[config.mk]
export PLATFORM = asap7
export DESIGN_NAME = mash_ddsm_gen
export DESIGN_NICKNAME = d
export VERILOG_FILES = /design/src/rtl/mash_ddsm_gen.sv
export SDC_FILE = /design/constraint.sdc
export NUM_CORES = 1
export LEC_CHECK = 0
export BUFFER_PORTS_ARGS = -buffer_cell BUFx3_ASAP7_75t_R
export CORE_AREA = 2 2 21.8 22
export CORNER = TC
export CTS_BUF_LIST = BUFx2_ASAP7_75t_R BUFx4_ASAP7_75t_R BUFx8_ASAP7_75t_R
export DETAILED_ROUTE_END_ITERATION = 10
export DIE_AREA = 0 0 23.8 24
export GPL_ROUTABILITY_DRIVEN = 0
export PLACE_DENSITY = 0.69
export SLEW_MARGIN = 30
export SYNTH_ARGS = -nofsm -noshare
export SYNTH_HDL_FRONTEND = slang
export SYNTH_SLANG_ARGS = --single-unit
[constraint.sdc]
# times in ps, capacitances in fF
create_clock -name i_clk -period 1225 [get_ports i_clk]
set_input_delay 122.5 -clock i_clk [delete_from_list [all_inputs] [get_ports i_clk]]
set_output_delay 122.5 -clock i_clk [all_outputs]
set_load 3 [all_outputs]
[src/rtl/mash_ddsm_gen.sv]
// Wide-accumulator MASH 1-1-..-1 delta-sigma modulator for a fractional-N divider.
// Order can be selected at runtime; the block has a config handshake, phase nudge, LFSR dither and warm-up sequencing.
module mash_ddsm_gen #(
   parameter int ACC_W     = 24,
   parameter int ORDER_MAX = 4,
   parameter int INT_W     = 8,
   parameter int FRAC_W    = ORDER_MAX + 1
) (
   input  logic                     i_clk,
   input  logic                     i_rst,
   input  logic                     i_en,
   input  logic                     i_cfg_we,
   input  logic [ACC_W-1:0]         i_cfg_frac,
   input  logic [1:0]               i_cfg_order,
   input  logic [INT_W-1:0]         i_int,
   input  logic                     i_phase_we,
   input  logic [ACC_W-1:0]         i_phase,
   input  logic                     i_dither_en,
   input  logic [15:0]              i_seed,
   output logic                     o_cfg_ack,
   output logic                     o_valid,
   output logic signed [FRAC_W-1:0] o_frac,
   output logic [INT_W-1:0]         o_div
);

   localparam int WCNT_W = $clog2(ORDER_MAX + 1);

   typedef enum logic [1:0] {IDLE, CLEAR, WARM, RUN} state_t;

   state_t                  state, state_nxt;
   logic [WCNT_W-1:0]       warm_cnt;
   logic [ACC_W-1:0]        frac_reg;
   logic [ORDER_MAX-1:0]    stage_mask;
   logic [ORDER_MAX-1:0]    mask_new;
   logic                    order_change;
   logic                    active;
   logic [ACC_W-1:0]        acc [ORDER_MAX];
   logic [ACC_W-1:0]        acc_nxt [ORDER_MAX];
   logic [ORDER_MAX-1:0]    carry_nxt;
   logic [ORDER_MAX-1:0]    carry_hist [ORDER_MAX];
   logic [15:0]             lfsr;
   logic signed [FRAC_W-1:0] nc_sum;

   function automatic int binom(input int n, input int r);
      int v;
      v = 1;
      for (int i = 0; i < r; i++) v = v * (n - i) / (i + 1);
      return v;
   endfunction

   assign active = (state == WARM) || (state == RUN);

   // Selected order is kept as a thermometer mask of enabled stages; larger requests clamp to ORDER_MAX.
   always_comb begin
      int ord_idx;
      ord_idx  = int'(i_cfg_order);
      mask_new = '0;
      if (ord_idx > ORDER_MAX - 1) ord_idx = ORDER_MAX - 1;
      for (int k = 0; k < ORDER_MAX; k++) mask_new[k] = (k <= ord_idx);
      order_change = i_cfg_we && (mask_new != stage_mask) && active;
   end

   always_comb begin
      state_nxt = state;
      o_valid   = (state == RUN);
      case (state)
         IDLE:  if (i_en) state_nxt = CLEAR;
         CLEAR: state_nxt = WARM;
         WARM:  begin
            if (order_change) state_nxt = CLEAR;
            else if (warm_cnt == WCNT_W'(ORDER_MAX)) state_nxt = RUN;
         end
         RUN:   if (order_change) state_nxt = CLEAR;
         default: state_nxt = IDLE;
      endcase
      if (!i_en) state_nxt = IDLE;
   end

   always_ff @(posedge i_clk or posedge i_rst) begin
      if (i_rst) begin
         state    <= IDLE;
         warm_cnt <= '0;
      end else begin
         state    <= state_nxt;
         warm_cnt <= (state == WARM) ? warm_cnt + 1'b1 : '0;
      end
   end

   always_ff @(posedge i_clk or posedge i_rst) begin
      if (i_rst) begin
         frac_reg   <= '0;
         stage_mask <= ORDER_MAX'(1);
      end else if (i_cfg_we) begin
         frac_reg   <= i_cfg_frac;
         stage_mask <= mask_new;
      end
   end

   // Stage 1 takes F plus dither and phase; a double overflow still reports a single carry.
   always_comb begin
      logic [ACC_W+1:0] sum1;
      logic [ACC_W:0]   sumk;
      logic [ACC_W-1:0] phase_add;
      logic             dith;
      dith      = i_dither_en & lfsr[0];
      phase_add = (i_phase_we && state == RUN) ? i_phase : '0;
      sum1      = {2'b00, acc[0]} + {2'b00, frac_reg} + {2'b00, phase_add}
                + {{(ACC_W+1){1'b0}}, dith};
      sumk      = '0;
      carry_nxt = '0;
      acc_nxt[0]   = sum1[ACC_W-1:0];
      carry_nxt[0] = (|sum1[ACC_W+1:ACC_W]) & stage_mask[0];
      for (int k = 1; k < ORDER_MAX; k++) begin
         sumk         = {1'b0, acc[k]} + {1'b0, acc[k-1]};
         acc_nxt[k]   = sumk[ACC_W-1:0];
         carry_nxt[k] = sumk[ACC_W] & stage_mask[k];
      end
   end

   always_ff @(posedge i_clk or posedge i_rst) begin
      if (i_rst) begin
         for (int k = 0; k < ORDER_MAX; k++) begin
            acc[k]        <= '0;
            carry_hist[k] <= '0;
         end
         lfsr <= 16'hACE1;
      end else if (active) begin
         for (int k = 0; k < ORDER_MAX; k++) acc[k] <= acc_nxt[k];
         carry_hist[0] <= carry_nxt;
         for (int d = 1; d < ORDER_MAX; d++) carry_hist[d] <= carry_hist[d-1];
         lfsr <= {lfsr[14:0], lfsr[15] ^ lfsr[13] ^ lfsr[12] ^ lfsr[10]};
      end else begin
         for (int k = 0; k < ORDER_MAX; k++) begin
            acc[k]        <= '0;
            carry_hist[k] <= '0;
         end
         if (state == CLEAR) lfsr <= (i_seed == 16'h0000) ? 16'hACE1 : i_seed;
      end
   end

   // Stage k is differentiated k-1 times and delayed so every stage lines up with the deepest pipeline.
   always_comb begin
      int y_acc;
      y_acc = 0;
      for (int k = 0; k < ORDER_MAX; k++) begin
         for (int j = 0; j <= k; j++) begin
            if (carry_hist[ORDER_MAX-1-k+j][k]) begin
               if (j % 2 == 1) y_acc = y_acc - binom(k, j);
               else            y_acc = y_acc + binom(k, j);
            end
         end
      end
      nc_sum = y_acc[FRAC_W-1:0];
   end

   always_ff @(posedge i_clk or posedge i_rst) begin
      if (i_rst) begin
         o_frac    <= '0;
         o_div     <= '0;
         o_cfg_ack <= 1'b0;
      end else begin
         o_cfg_ack <= i_cfg_we;
         if (active) begin
            o_frac <= nc_sum;
            o_div  <= i_int + {{(INT_W-FRAC_W){nc_sum[FRAC_W-1]}}, nc_sum};
         end else begin
            o_frac <= '0;
            o_div  <= i_int;
         end
      end
   end

endmodule

[asap7_excerpts/config.mk]
# Excerpt of asap7/config.mk
# A value set with ?= is a default, which the design's own settings replace.
export DONT_USE_CELLS          = *x1p*_ASAP7* *xp*_ASAP7*
export DONT_USE_CELLS          += SDF* ICG*
export MIN_ROUTING_LAYER       ?= M2
export MIN_CLK_ROUTING_LAYER   ?= M4
export MAX_ROUTING_LAYER       ?= M7
[asap7_excerpts/tech.lef]
# Excerpt of asap7/lef/asap7_tech_1x_201209.lef
LAYER M2
  TYPE ROUTING ;
  DIRECTION HORIZONTAL ;
  WIDTH 0.018 ;
  PITCH 0.045 0.036 ;
END M2
LAYER M3
  TYPE ROUTING ;
  DIRECTION VERTICAL ;
  PITCH 0.036 ;
  WIDTH 0.018 ;
END M3
LAYER M4
  TYPE ROUTING ;
  DIRECTION HORIZONTAL ;
  PITCH 0.048 ;
  WIDTH 0.024 ;
END M4
LAYER M5
  TYPE ROUTING ;
  DIRECTION VERTICAL ;
  PITCH 0.048 ;
  WIDTH 0.024 ;
END M5
LAYER M6
  TYPE ROUTING ;
  DIRECTION HORIZONTAL ;
  PITCH 0.064 ;
  WIDTH 0.032 ;
END M6
LAYER M7
  TYPE ROUTING ;
  DIRECTION VERTICAL ;
  PITCH 0.064 ;
  WIDTH 0.032 ;
  TYPE ROUTING ;
  DIRECTION VERTICAL ;
END M7
# Excerpt of asap7/lef/asap7sc7p5t_28_R_1x_220121a.lef
SITE asap7sc7p5t
  CLASS CORE ;
  SIZE 0.054 BY 0.270 ;
END asap7sc7p5t
[asap7_excerpts/setRC.tcl]
# Excerpt of asap7/setRC.tcl
# kohm/um and fF/um, for estimates until the routed wires are extracted.
set_layer_rc -layer M2 -resistance 4.62311E-02 -capacitance 1.84542E-01
set_layer_rc -layer M3 -resistance 3.63251E-02 -capacitance 1.53955E-01
set_layer_rc -layer M4 -resistance 2.03083E-02 -capacitance 1.89434E-01
set_layer_rc -layer M5 -resistance 1.93005E-02 -capacitance 1.71593E-01
set_layer_rc -layer M6 -resistance 1.18619E-02 -capacitance 1.76146E-01
set_layer_rc -layer M7 -resistance 1.25311E-02 -capacitance 1.47030E-01
set_wire_rc -signal -resistance 3.23151E-02 -capacitance 1.73323E-01
set_wire_rc -clock -resistance 5.13971E-02 -capacitance 1.44549E-01
[asap7_excerpts/cells.lib]
/* Excerpt of the cell library that the flow read, with its values unchanged. Cells: for some kinds
   of gate, the type with the most total area after synthesis (run 1). It also covers part of the
   worst setup path after layout (run 1). Delay tables are given for some arcs of that path, cut to
   the rows and columns near its slews and loads. The other tables are samples, cut to their first
   index points. All files have the units and conditions of the first. Everything else is left out.
   */
/* asap7/lib/NLDM/asap7sc7p5t_OA_RVT_TT_nldm_211120.lib.gz */
library (asap7sc7p5t_OA_RVT_TT_nldm_211120) {
  delay_model : table_lookup;
  capacitive_load_unit (1,ff);
  leakage_power_unit : "1pW";
  time_unit : "1ps";
  voltage_unit : "1V";
  nom_temperature : 25;
  nom_voltage : 0.7;
  operating_conditions (PVT_0P7V_25C) {
    process : 1;
    temperature : 25;
    voltage : 0.7;
  }
  lu_table_template (delay_template_7x7_x1) {
    variable_1 : input_net_transition;
    variable_2 : total_output_net_capacitance;
  }
  cell (OA21x2_ASAP7_75t_R) {
    area : 0.10206;
    pin (Y) {
      direction : output;
      function : "(A1 * B) + (A2 * B)";
      max_capacitance : 92.16;
      timing () {
        related_pin : "A1";
        timing_sense : positive_unate;
        timing_type : combinational;
        cell_fall (delay_template_7x7_x1) {
          index_1 ("10, 20");
          index_2 ("1.44, 2.88");
          values ( \
            "25.1168, 28.5936", \
            "27.6404, 31.1131" \
          );
        }
      }
    }
    pin (A1) {
      direction : input;
      capacitance : 0.554684;
    }
    pin (A2) {
      direction : input;
      capacitance : 0.584891;
    }
    pin (B) {
      direction : input;
      capacitance : 0.572654;
    }
  }
}
/* asap7/lib/NLDM/asap7sc7p5t_SEQ_RVT_TT_nldm_220123.lib */
library (asap7sc7p5t_SEQ_RVT_TT_nldm_220123) {
  lu_table_template (delay_template_7x7) {
    variable_1 : input_net_transition;
    variable_2 : total_output_net_capacitance;
  }
  power_lut_template (passive_power_template_7x1) {
    variable_1 : input_transition_time;
  }
  cell (DFFASRHQNx1_ASAP7_75t_R) {
    area : 0.37908;
    leakage_power () {
      value : 288.555;
    }
    pin (QN) {
      direction : output;
      function : "IQN";
      max_capacitance : 46.08;
      timing () {
        related_pin : "CLK";
        timing_sense : non_unate;
        timing_type : rising_edge;
        cell_fall (delay_template_7x7) {
          index_1 ("10, 20");
          index_2 ("0.72, 1.44");
          values ( \
            "54.0278, 59.8579", \
            "57.3852, 63.2169" \
          );
        }
      }
    }
    pin (CLK) {
      direction : input;
      capacitance : 0.462899;
      internal_power () {
        when : "(!D * !RESETN * !SETN * !QN)";
        rise_power (passive_power_template_7x1) {
          index_1 ("5, 10, 20");
          values ( \
            "0.267014, 0.264108, 0.259228" \
          );
        }
      }
    }
    pin (D) {
      direction : input;
      capacitance : 0.561679;
    }
    pin (RESETN) {
      direction : input;
      capacitance : 0.73979;
    }
    pin (SETN) {
      direction : input;
      capacitance : 1.07945;
    }
    ff (IQN,IQNN) {
      clear : "!SETN";
      clocked_on : "CLK";
      next_state : "!D";
      preset : "!RESETN";
    }
  }
}
/* asap7/lib/NLDM/asap7sc7p5t_SIMPLE_RVT_TT_nldm_211120.lib.gz */
library (asap7sc7p5t_SIMPLE_RVT_TT_nldm_211120) {
  lu_table_template (delay_template_7x7_x1) {
    variable_1 : input_net_transition;
    variable_2 : total_output_net_capacitance;
  }
  cell (AND2x2_ASAP7_75t_R) {
    area : 0.08748;
    leakage_power () {
      value : 149.786;
    }
    pin (Y) {
      direction : output;
      function : "(A * B)";
      max_capacitance : 92.16;
    }
    pin (A) {
      direction : input;
      capacitance : 0.483326;
    }
    pin (B) {
      direction : input;
      capacitance : 0.526322;
    }
  }
  cell (AND3x1_ASAP7_75t_R) {
    area : 0.08748;
    pin (Y) {
      direction : output;
      function : "(A * B * C)";
      max_capacitance : 46.08;
      timing () {
        related_pin : "B";
        timing_sense : positive_unate;
        timing_type : combinational;
        cell_rise (delay_template_7x7_x1) {
          index_1 ("20, 40");
          index_2 ("1.44, 2.88, 5.76");
          values ( \
            "30.0796, 36.5231, 48.3377", \
            "34.1009, 40.6426, 52.5282" \
          );
        }
      }
    }
    pin (A) {
      direction : input;
      capacitance : 0.589755;
    }
    pin (B) {
      direction : input;
      capacitance : 0.553015;
    }
    pin (C) {
      direction : input;
      capacitance : 0.55229;
    }
  }
  cell (FAx1_ASAP7_75t_R) {
    area : 0.20412;
    pin (CON) {
      direction : output;
      function : "(!A * !B) + (!A * !CI) + (!B * !CI)";
      max_capacitance : 46.08;
    }
    pin (SN) {
      direction : output;
      function : "(A * B * !CI) + (A * !B * CI) + (!A * B * CI) + (!A * !B * !CI)";
      max_capacitance : 46.08;
      timing () {
        related_pin : "CI";
        timing_sense : non_unate;
        timing_type : combinational;
        cell_fall (delay_template_7x7_x1) {
          index_1 ("20, 40");
          index_2 ("0.72, 1.44, 2.88");
          values ( \
            "40.9192, 54.6979, 82.2491", \
            "47.3049, 60.9557, 88.4718" \
          );
        }
      }
    }
    pin (A) {
      direction : input;
      capacitance : 1.82696;
    }
    pin (B) {
      direction : input;
      capacitance : 1.99671;
    }
    pin (CI) {
      direction : input;
      capacitance : 1.49446;
    }
  }
  cell (OR3x1_ASAP7_75t_R) {
    area : 0.08748;
    pin (Y) {
      direction : output;
      function : "(A) + (B) + (C)";
      max_capacitance : 46.08;
      timing () {
        related_pin : "C";
        timing_sense : positive_unate;
        timing_type : combinational;
        cell_fall (delay_template_7x7_x1) {
          index_1 ("10, 20, 40");
          index_2 ("1.44, 2.88");
          values ( \
            "32.6708, 38.621", \
            "34.7543, 40.6799", \
            "38.4776, 44.4442" \
          );
        }
      }
    }
    pin (A) {
      direction : input;
      capacitance : 0.591509;
    }
    pin (B) {
      direction : input;
      capacitance : 0.553062;
    }
    pin (C) {
      direction : input;
      capacitance : 0.553348;
    }
  }
  cell (XNOR2x2_ASAP7_75t_R) {
    area : 0.16038;
    leakage_power () {
      value : 236.537;
    }
    pin (Y) {
      direction : output;
      function : "(A * B) + (!A * !B)";
      max_capacitance : 92.16;
    }
    pin (A) {
      direction : input;
      capacitance : 0.972655;
    }
    pin (B) {
      direction : input;
      capacitance : 0.940348;
    }
  }
}
Use of the excerpt's cells after synthesis (run 1)
{ "synth_cell_usage": {"columns": ["cell", "n", "total_area_um2"], "rows": [
  ["DFFASRHQNx1", 174, 65.960],
  ["XNOR2x2", 106, 17.000],
  ["AND2x2", 127, 11.110],
  ["OA21x2", 89, 9.083],
  ["FAx1", 37, 7.552],
  ["AND3x1", 50, 4.374],
  ["OR3x1", 28, 2.449],
  ["types not in the excerpt (38)", 739, 76.341],
  ["total", 1350, 193.870]
]} }

Slew, load and delay along the final worst setup path (run 1)
With extracted wires. A load is pins plus wire; the timer also models wire resistance, so a delay can differ from the table's value at that load.
{ "layout_launch": {"path_kind": "register to register", "launch_clock_arrival_ps": 83.8} }
{ "layout_path_arcs": {"columns": ["cell", "arc", "edge_in_out", "input_wire_delay_ps", "input_transition_ps", "output_load_fF", "cell_delay_ps"], "rows": [
  ["DFFASRHQNx1", "CLK to QN", "rise to fall", 0.0, 19.8, 0.64, 56.7],
  ["BUFx3", "A to Y", "fall to fall", 0.0, 20.0, 30.86, 53.7],
  ["NOR2x1", "B to Y", "fall to rise", 1.4, 79.9, 17.16, 94.2],
  ["AND3x1", "C to Y", "rise to rise", 8.2, 168.0, 1.52, 44.6],
  ["FAx1", "CI to SN", "rise to fall", 0.1, 22.0, 0.66, 40.4],
  ["INVx1", "A to Y", "fall to rise", 0.0, 25.6, 1.79, 18.3],
  ["AND3x1", "B to Y", "rise to rise", 0.0, 22.2, 2.92, 37.1],
  ["FAx1", "CI to CON", "rise to fall", 0.1, 32.5, 2.05, 30.8],
  ["MAJx2", "B to Y", "fall to fall", 0.1, 40.5, 0.80, 37.8],
  ["AO21x1", "B to Y", "fall to fall", 0.1, 11.0, 1.31, 24.8],
  ["AO21x1", "A1 to Y", "fall to fall", 0.1, 16.0, 1.88, 27.6],
  ["OA21x2", "A1 to Y", "fall to fall", 0.3, 17.9, 2.83, 30.3],
  ["OA211x2", "A1 to Y", "fall to fall", 0.3, 16.3, 2.60, 37.4],
  ["OA222x2", "C1 to Y", "fall to fall", 0.2, 19.6, 0.55, 33.6],
  ["OR2x2", "A to Y", "fall to fall", 0.0, 13.3, 2.11, 27.0],
  ["MAJx2", "C to Y", "fall to fall", 0.2, 13.7, 1.22, 29.2],
  ["OA21x2", "A1 to Y", "fall to fall", 0.1, 15.3, 1.06, 25.5],
  ["MAJx2", "C to Y", "fall to fall", 0.1, 9.9, 2.44, 31.1],
  ["OA211x2", "A1 to Y", "fall to fall", 0.1, 17.4, 1.67, 35.2],
  ["OR3x1", "C to Y", "fall to fall", 0.1, 16.2, 1.67, 34.8],
  ["AOI221x1", "A1 to Y", "fall to rise", 0.2, 18.7, 0.66, 17.0]
]} }
{ "layout_path_end": {"arrival_time_ps": 862.8, "required_time_ps": 1283.0, "slack_ps": 420.3} }

==> results of run 1 <==
## routing by layer
metal	vias up	share of wire	wire length, um	GRT usage
M7	-	0	0	0
M6	0	0	0	0
M5	0	0.031	94	0.02133
M4	78	0.082	249	0.02439
M3	436	0.47	1428	0.1201
M2	6716	0.42	1258	0.1588
M1	4691	-	-	-
## final timing paths
kind                       cells after the start     startpoint  slack (ps)             end
max in group asynchronous                      5          i_rst         980         lfsr[0]
max                                           20       state[0]         420  carry_hist[12]
max reg2reg                                   20       state[0]         420  carry_hist[12]
min reg2reg                                    1  carry_hist[8]          45   carry_hist[4]
min                                            1       i_cfg_we          42       o_cfg_ack
min in group asynchronous                      2          i_rst          60         lfsr[3]
## final cells by class
cell class,count,area (um^2)
fillers,1976,174.7
multi-input cells,981,116.8
flip-flops and latches,174,65.96
repair buffers,101,9.594
tie cells,174,7.611
inverters,117,5.263
well taps,146,4.257
clock buffers,21,3.295
clock inverters,11,1.050
## stage by stage
stage | util | hold slack, ps | total power [mW] | std cells | instance area (um^2)
floorplan | - | 49.35 | 0.3725 | 1523 | 201.4
global placement | 0.5369 | 49.54 | 0.3903 | 1691 | 208.6
detailed placement | 0.5369 | 49.89 | 0.3926 | 1691 | 208.6
CTS | 0.5481 | 37.23 | 0.5115 | 1723 | 212.9
global route | 0.5503 | 34.43 | 0.5296 | 1725 | 213.8
finish | 0.5503 | 42.37 | 0.5080 | 1725 | 213.8
## power by group through the flow
stage,clock network (mW),registers [mW],logic [mW]
floorplan,0,0.161,0.212
global placement,0,0.168,0.222
finish,0.119,0.165,0.224
global route,0.127,0.167,0.236
CTS,0.122,0.165,0.224
detailed placement,0,0.169,0.224
## worst max-delay path: cells and delay by family (launching register included)
kind	cells	cell delay (ps)
compound gates	8	231
fa+ha+maj	5	169
buf+inv	2	72
flops	1	57
simple gates	5	238
## kinds of logic after synthesis
family          count (synthesis)
buf+inv                       194
compound gates                285
xor+xnor                      176
flops                         174
other cells                     1
fa+ha+maj                      99
simple gates                  421
## cells in the final DEF (no fill, tap or decap), types with 13 or more instances in the layout
master       netlist  layout
DFFASRHQNx1      174     174
TIEHIx1            1     174
AND2x2           127     127
INVx1            116     113
XNOR2x2          106     106
BUFx3              0      98
OA21x2            89      89
NAND2x1           73      73
XOR2x2            63      63
MAJx2             62      62
OR2x2             59      59
AO21x1            56      56
AND3x1            50      50
NOR2x1            46      46
FAx1              37      37
OA211x2           30      30
OR3x1             28      28
OAI21x1           25      25
OA22x2            18      18
BUFx8              0      17
OR4x1             14      14
AO221x1           14      14
OA31x2            13      13
==> impl_metrics.ini, run 1 <==
[outcome]
status = completed

[setup_path]
worstSetupEndpointType = flop
path_cells = BUFx3 -> NOR2x1 -> AND3x1 -> FAx1 -> INVx1 -> AND3x1 -> FAx1 -> MAJx2 -> AO21x1 -> AO21x1 -> OA21x2 -> OA211x2 -> OA222x2 -> OR2x2 -> MAJx2 -> OA21x2 -> MAJx2 -> OA211x2 -> OR3x1 -> AOI221x1
cp.arrival_ps = 863
start_kind = flop
cpPeakStageDelay_ps = 94
worstSetupPathType = flop to flop
path_common_cell = MAJx2
path_max_fanout = 37
cp.required_ps = 1283
cp_slowest_cell = NOR2x1

[timing]
relSlewSlack = 0.3988
finalWorstSetupSlack_ps = 420.3
setup_violations = 0
tightestPinTransition_ps = 192.4
rsz0062_at_grt = no
max_freq_ghz = 1.243
fin_crit_ps = 804.7
fin_crit_sh = 0.6569
fin_worst_skew_ps = 7.278
finalHoldViolations = 0
final_max_slew_viol_count = 0
setup_tns_ps = 0

[cts]
cts_resized = 0
clkTransAtPathRegs_ps = 20
clk-insertion-delay-late_ps = 85
clockBufferDepth = 2
ctsHtreeMaxLevel = 4
cts_hold_buf = 0
cts_setup_buffers = 0
cts_made_buffers = 17
clock-root-buffer = BUFx4
cts_sinks = 174
cts_tree = built

[power]
switchingPower_mw = 0.1892
leakagePower_nw = 171.8
power_frac_comb = 0.441
power_density_nw_per_um2 = 2376
seqPwrFrac = 0.325
ir_drop_uv = 973.3
clockPowerShare = 0.234
power.internal_mw = 0.3187
swShare = 0.3723

[placed_design]
numPortBuffers = 94
post-place-ws_ps = 429.3
dp_hpwl_um = 2332

[die]
initial_core_util = 0.4990
coreArea_um2 = 388.5
die_area_um2 = 571.2
die_h_um = 24
die_width_um = 23.80
pin_count = 95
rows = 73

[synth]
synth_xor_area_frac = 0.1461
yosysSeqAreaShare = 0.3402
ys_async_sr_fraction = 1.000
synth_warnings = 1
synth_top_cell_by_area = DFFASRHQNx1
yosysMostFrequentCell = DFFASRHQNx1
synth-simple-area-share = 0.1959
synthAdderAreaFrac = 0.08092
yosys.area.top_type_share = 0.3402
ys_types = 45
post_synth.cell_area_avg_um2 = 0.1436
synth_comb_area_leader = simple AND/OR/NAND/NOR gates
synth-compound-area-share = 0.1794
ys_top_cells_by_count = DFFASRHQNx1 (174), AND2x2 (127), INVx1 (116)
ys.flop_type = DFFASRHQNx1
synthCells = 1350
synth_area_um2 = 193.9
synth_area_leaders = DFFASRHQNx1 (34%), XNOR2x2 (8.8%), AND2x2 (5.7%)
ys_ff_latch = 174

[route]
via_per_inst = 6.911
wirelength_um = 3030
ant_nets = 0
drc_errors = 0
vias = 11920
drtPass1Iterations = 4
wl_per_cell_um = 1.757
drt_iter0_markers = 237

[cells_and_area]
drive_above_1_share = 0.4573
diodes = 0
area_delta_synth_final_pct = 10.28
nets = 1683
largest_register_ff_count = 96

[global_route]
grt_pass1_wl_um = 5112
track_usage = 0.06579
overflow = 0
grt_max_degree = 118
grt_pass1_vias = 10920

[job]
cap_violations = 0

[worst_hold_path]
hp-class = input port to flop
(Power assumes the default switching activity.)
==> inputs of run 2 (changes only) <==
Clock period 1225 ps to 780 ps, I/O delays scaled along.
==> run 2 against run 1 <==
Against the previous run: final cell count grew 0.29%; maximum frequency grew 15%; utilization is essentially flat; clock-buffer cell count shrank 1; first-iteration DRC count grew 5.9%; hold slack lost 29 ps; non-clock buffer count grew 5; critical path type unchanged; largest cell class unchanged.
==> impl_metrics.ini, run 2 (synthesis results as in run 1) <==
[placed_design]
dp_hpwl_um = 2369
numPortBuffers = 94

[setup_path]
cp_slowest_cell = FAx1
worstSetupPathType = flop to flop
path_max_fanout = 15
worstSetupEndpointType = flop
cpPeakStageDelay_ps = 123
path_cells = NOR2x1 -> BUFx3 -> AND3x1 -> FAx1 -> OR2x2 -> MAJx2 -> MAJx2 -> OA211x2 -> OA222x2 -> OR2x2 -> MAJx2 -> OA21x2 -> MAJx2 -> OA211x2 -> OR3x1 -> AOI221x1
cp.required_ps = 839
path_common_cell = MAJx2
cp.arrival_ps = 758
start_kind = flop

[cts]
cts_setup_buffers = 0
clk-insertion-delay-late_ps = 84
ctsHtreeMaxLevel = 4
cts_hold_buf = 3
cts_resized = 0
clock-root-buffer = BUFx4
cts_made_buffers = 17
clkTransAtPathRegs_ps = 21
cts_tree = built
clockBufferDepth = 2
cts_sinks = 174

[die]
die_width_um = 23.80
die_h_um = 24
coreArea_um2 = 388.5
initial_core_util = 0.4990
rows = 73
die_area_um2 = 571.2
pin_count = 95

[power]
clockPowerShare = 0.236
switchingPower_mw = 0.2992
power_density_nw_per_um2 = 3752
seqPwrFrac = 0.323
power.internal_mw = 0.5031
ir_drop_uv = 1450
swShare = 0.3729
power_frac_comb = 0.441
leakagePower_nw = 171.5

[cells_and_area]
regArea_um2 = 65.96
largest_register_ff_count = 96
area_delta_synth_final_pct = 10.33
multi_input_area_um2 = 116.8
layout_common_cells = DFFASRHQNx1 (174), TIEHIx1 (174), AND2x2 (127)
diodes = 0
final_util = 0.5506
drive_above_1_share = 0.4590
fillers = 2004
nets = 1688

[timing]
fin_crit_sh = 0.8961
fin_crit_ps = 698.9
fin_worst_skew_ps = 6.095
rsz0062_at_grt = no
setup_tns_ps = 0
max_freq_ghz = 1.431
relSlewSlack = 0.3780
setup_violations = 0
final_max_slew_viol_count = 0
finalHoldViolations = 0
tightestPinTransition_ps = 199.0

[global_route]
track_usage = 0.06694
overflow = 0
grt_pass1_vias = 11030
grt_max_degree = 119
grt_pass1_wl_um = 5167

[route]
via_per_inst = 6.978
wl_per_cell_um = 1.799
drtPass1Iterations = 6
vias = 12070
drc_errors = 0
wirelength_um = 3112
ant_nets = 0
drt_iter0_markers = 251

[job]
cap_violations = 0

[worst_hold_path]
hp-class = input port to async pin

[outcome]
status = completed
## run 2: final cells by class
type,instances,share of cell area
Tie cell,174,0.03558
Multi-Input combinational cell,981,0.5459
Sequential cell,174,0.3084
Timing Repair Buffer,106,0.04424
Inverter,117,0.02461
Clock buffer,20,0.01554
Tap cell,146,0.01990
Clock inverter,12,0.005862
## run 2: metal layers
metal,wire (um),up-vias,track usage
M1,-,4700,-
M2,1280,6854,0.1606
M3,1474,433,0.1247
M4,246,85,0.02161
M5,110,0,0.02277
M6,0,0,0
M7,0,-,0
## run 2: worst paths after layout
check                      cells after the start              to     startpoint  slack [ps]
min in group i_clk                             2     frac_reg[4]  i_cfg_frac[4]          14
max                                           16  carry_hist[12]       state[1]          81
max in group asynchronous                      3        lfsr[15]          i_rst         580
min reg2reg                                    1   carry_hist[0]  carry_hist[4]          44
max reg2reg                                   16  carry_hist[12]       state[1]          81
min                                            2         lfsr[4]          i_rst          13
## run 2: power by group through the flow
stage	clock, mW	sequential (mW)	combinational (mW)
after global routing	0.202	0.262	0.372
after floorplan	0	0.252	0.333
after detailed placement	0	0.265	0.355
after global placement	0	0.264	0.352
after CTS	0.193	0.260	0.356
final	0.189	0.259	0.354
## run 2: critical path, delay by kind of cell, from the launching register on
kind | cells | cell delay (ps)
simple gates | 5 | 169
fa+ha+maj | 5 | 240
buf+inv | 1 | 42
flops | 1 | 66
compound gates | 5 | 155
## run 2: metrics by stage
step	worst slack, ps	instances	power (mW)	hold slack [ps]	area [um^2]
2_1_floorplan	28.68	1523	0.5849	49.35	201.4
3_3_place_gp	86.63	1695	0.6159	49.45	209.1
3_5_place_dp	81.02	1695	0.6197	50.02	209.1
4_1_cts	81.01	1730	0.8083	7.416	213.9
5_1_grt	61.41	1730	0.8369	3.591	213.9
6_report	81.06	1730	0.8025	13.07	213.9
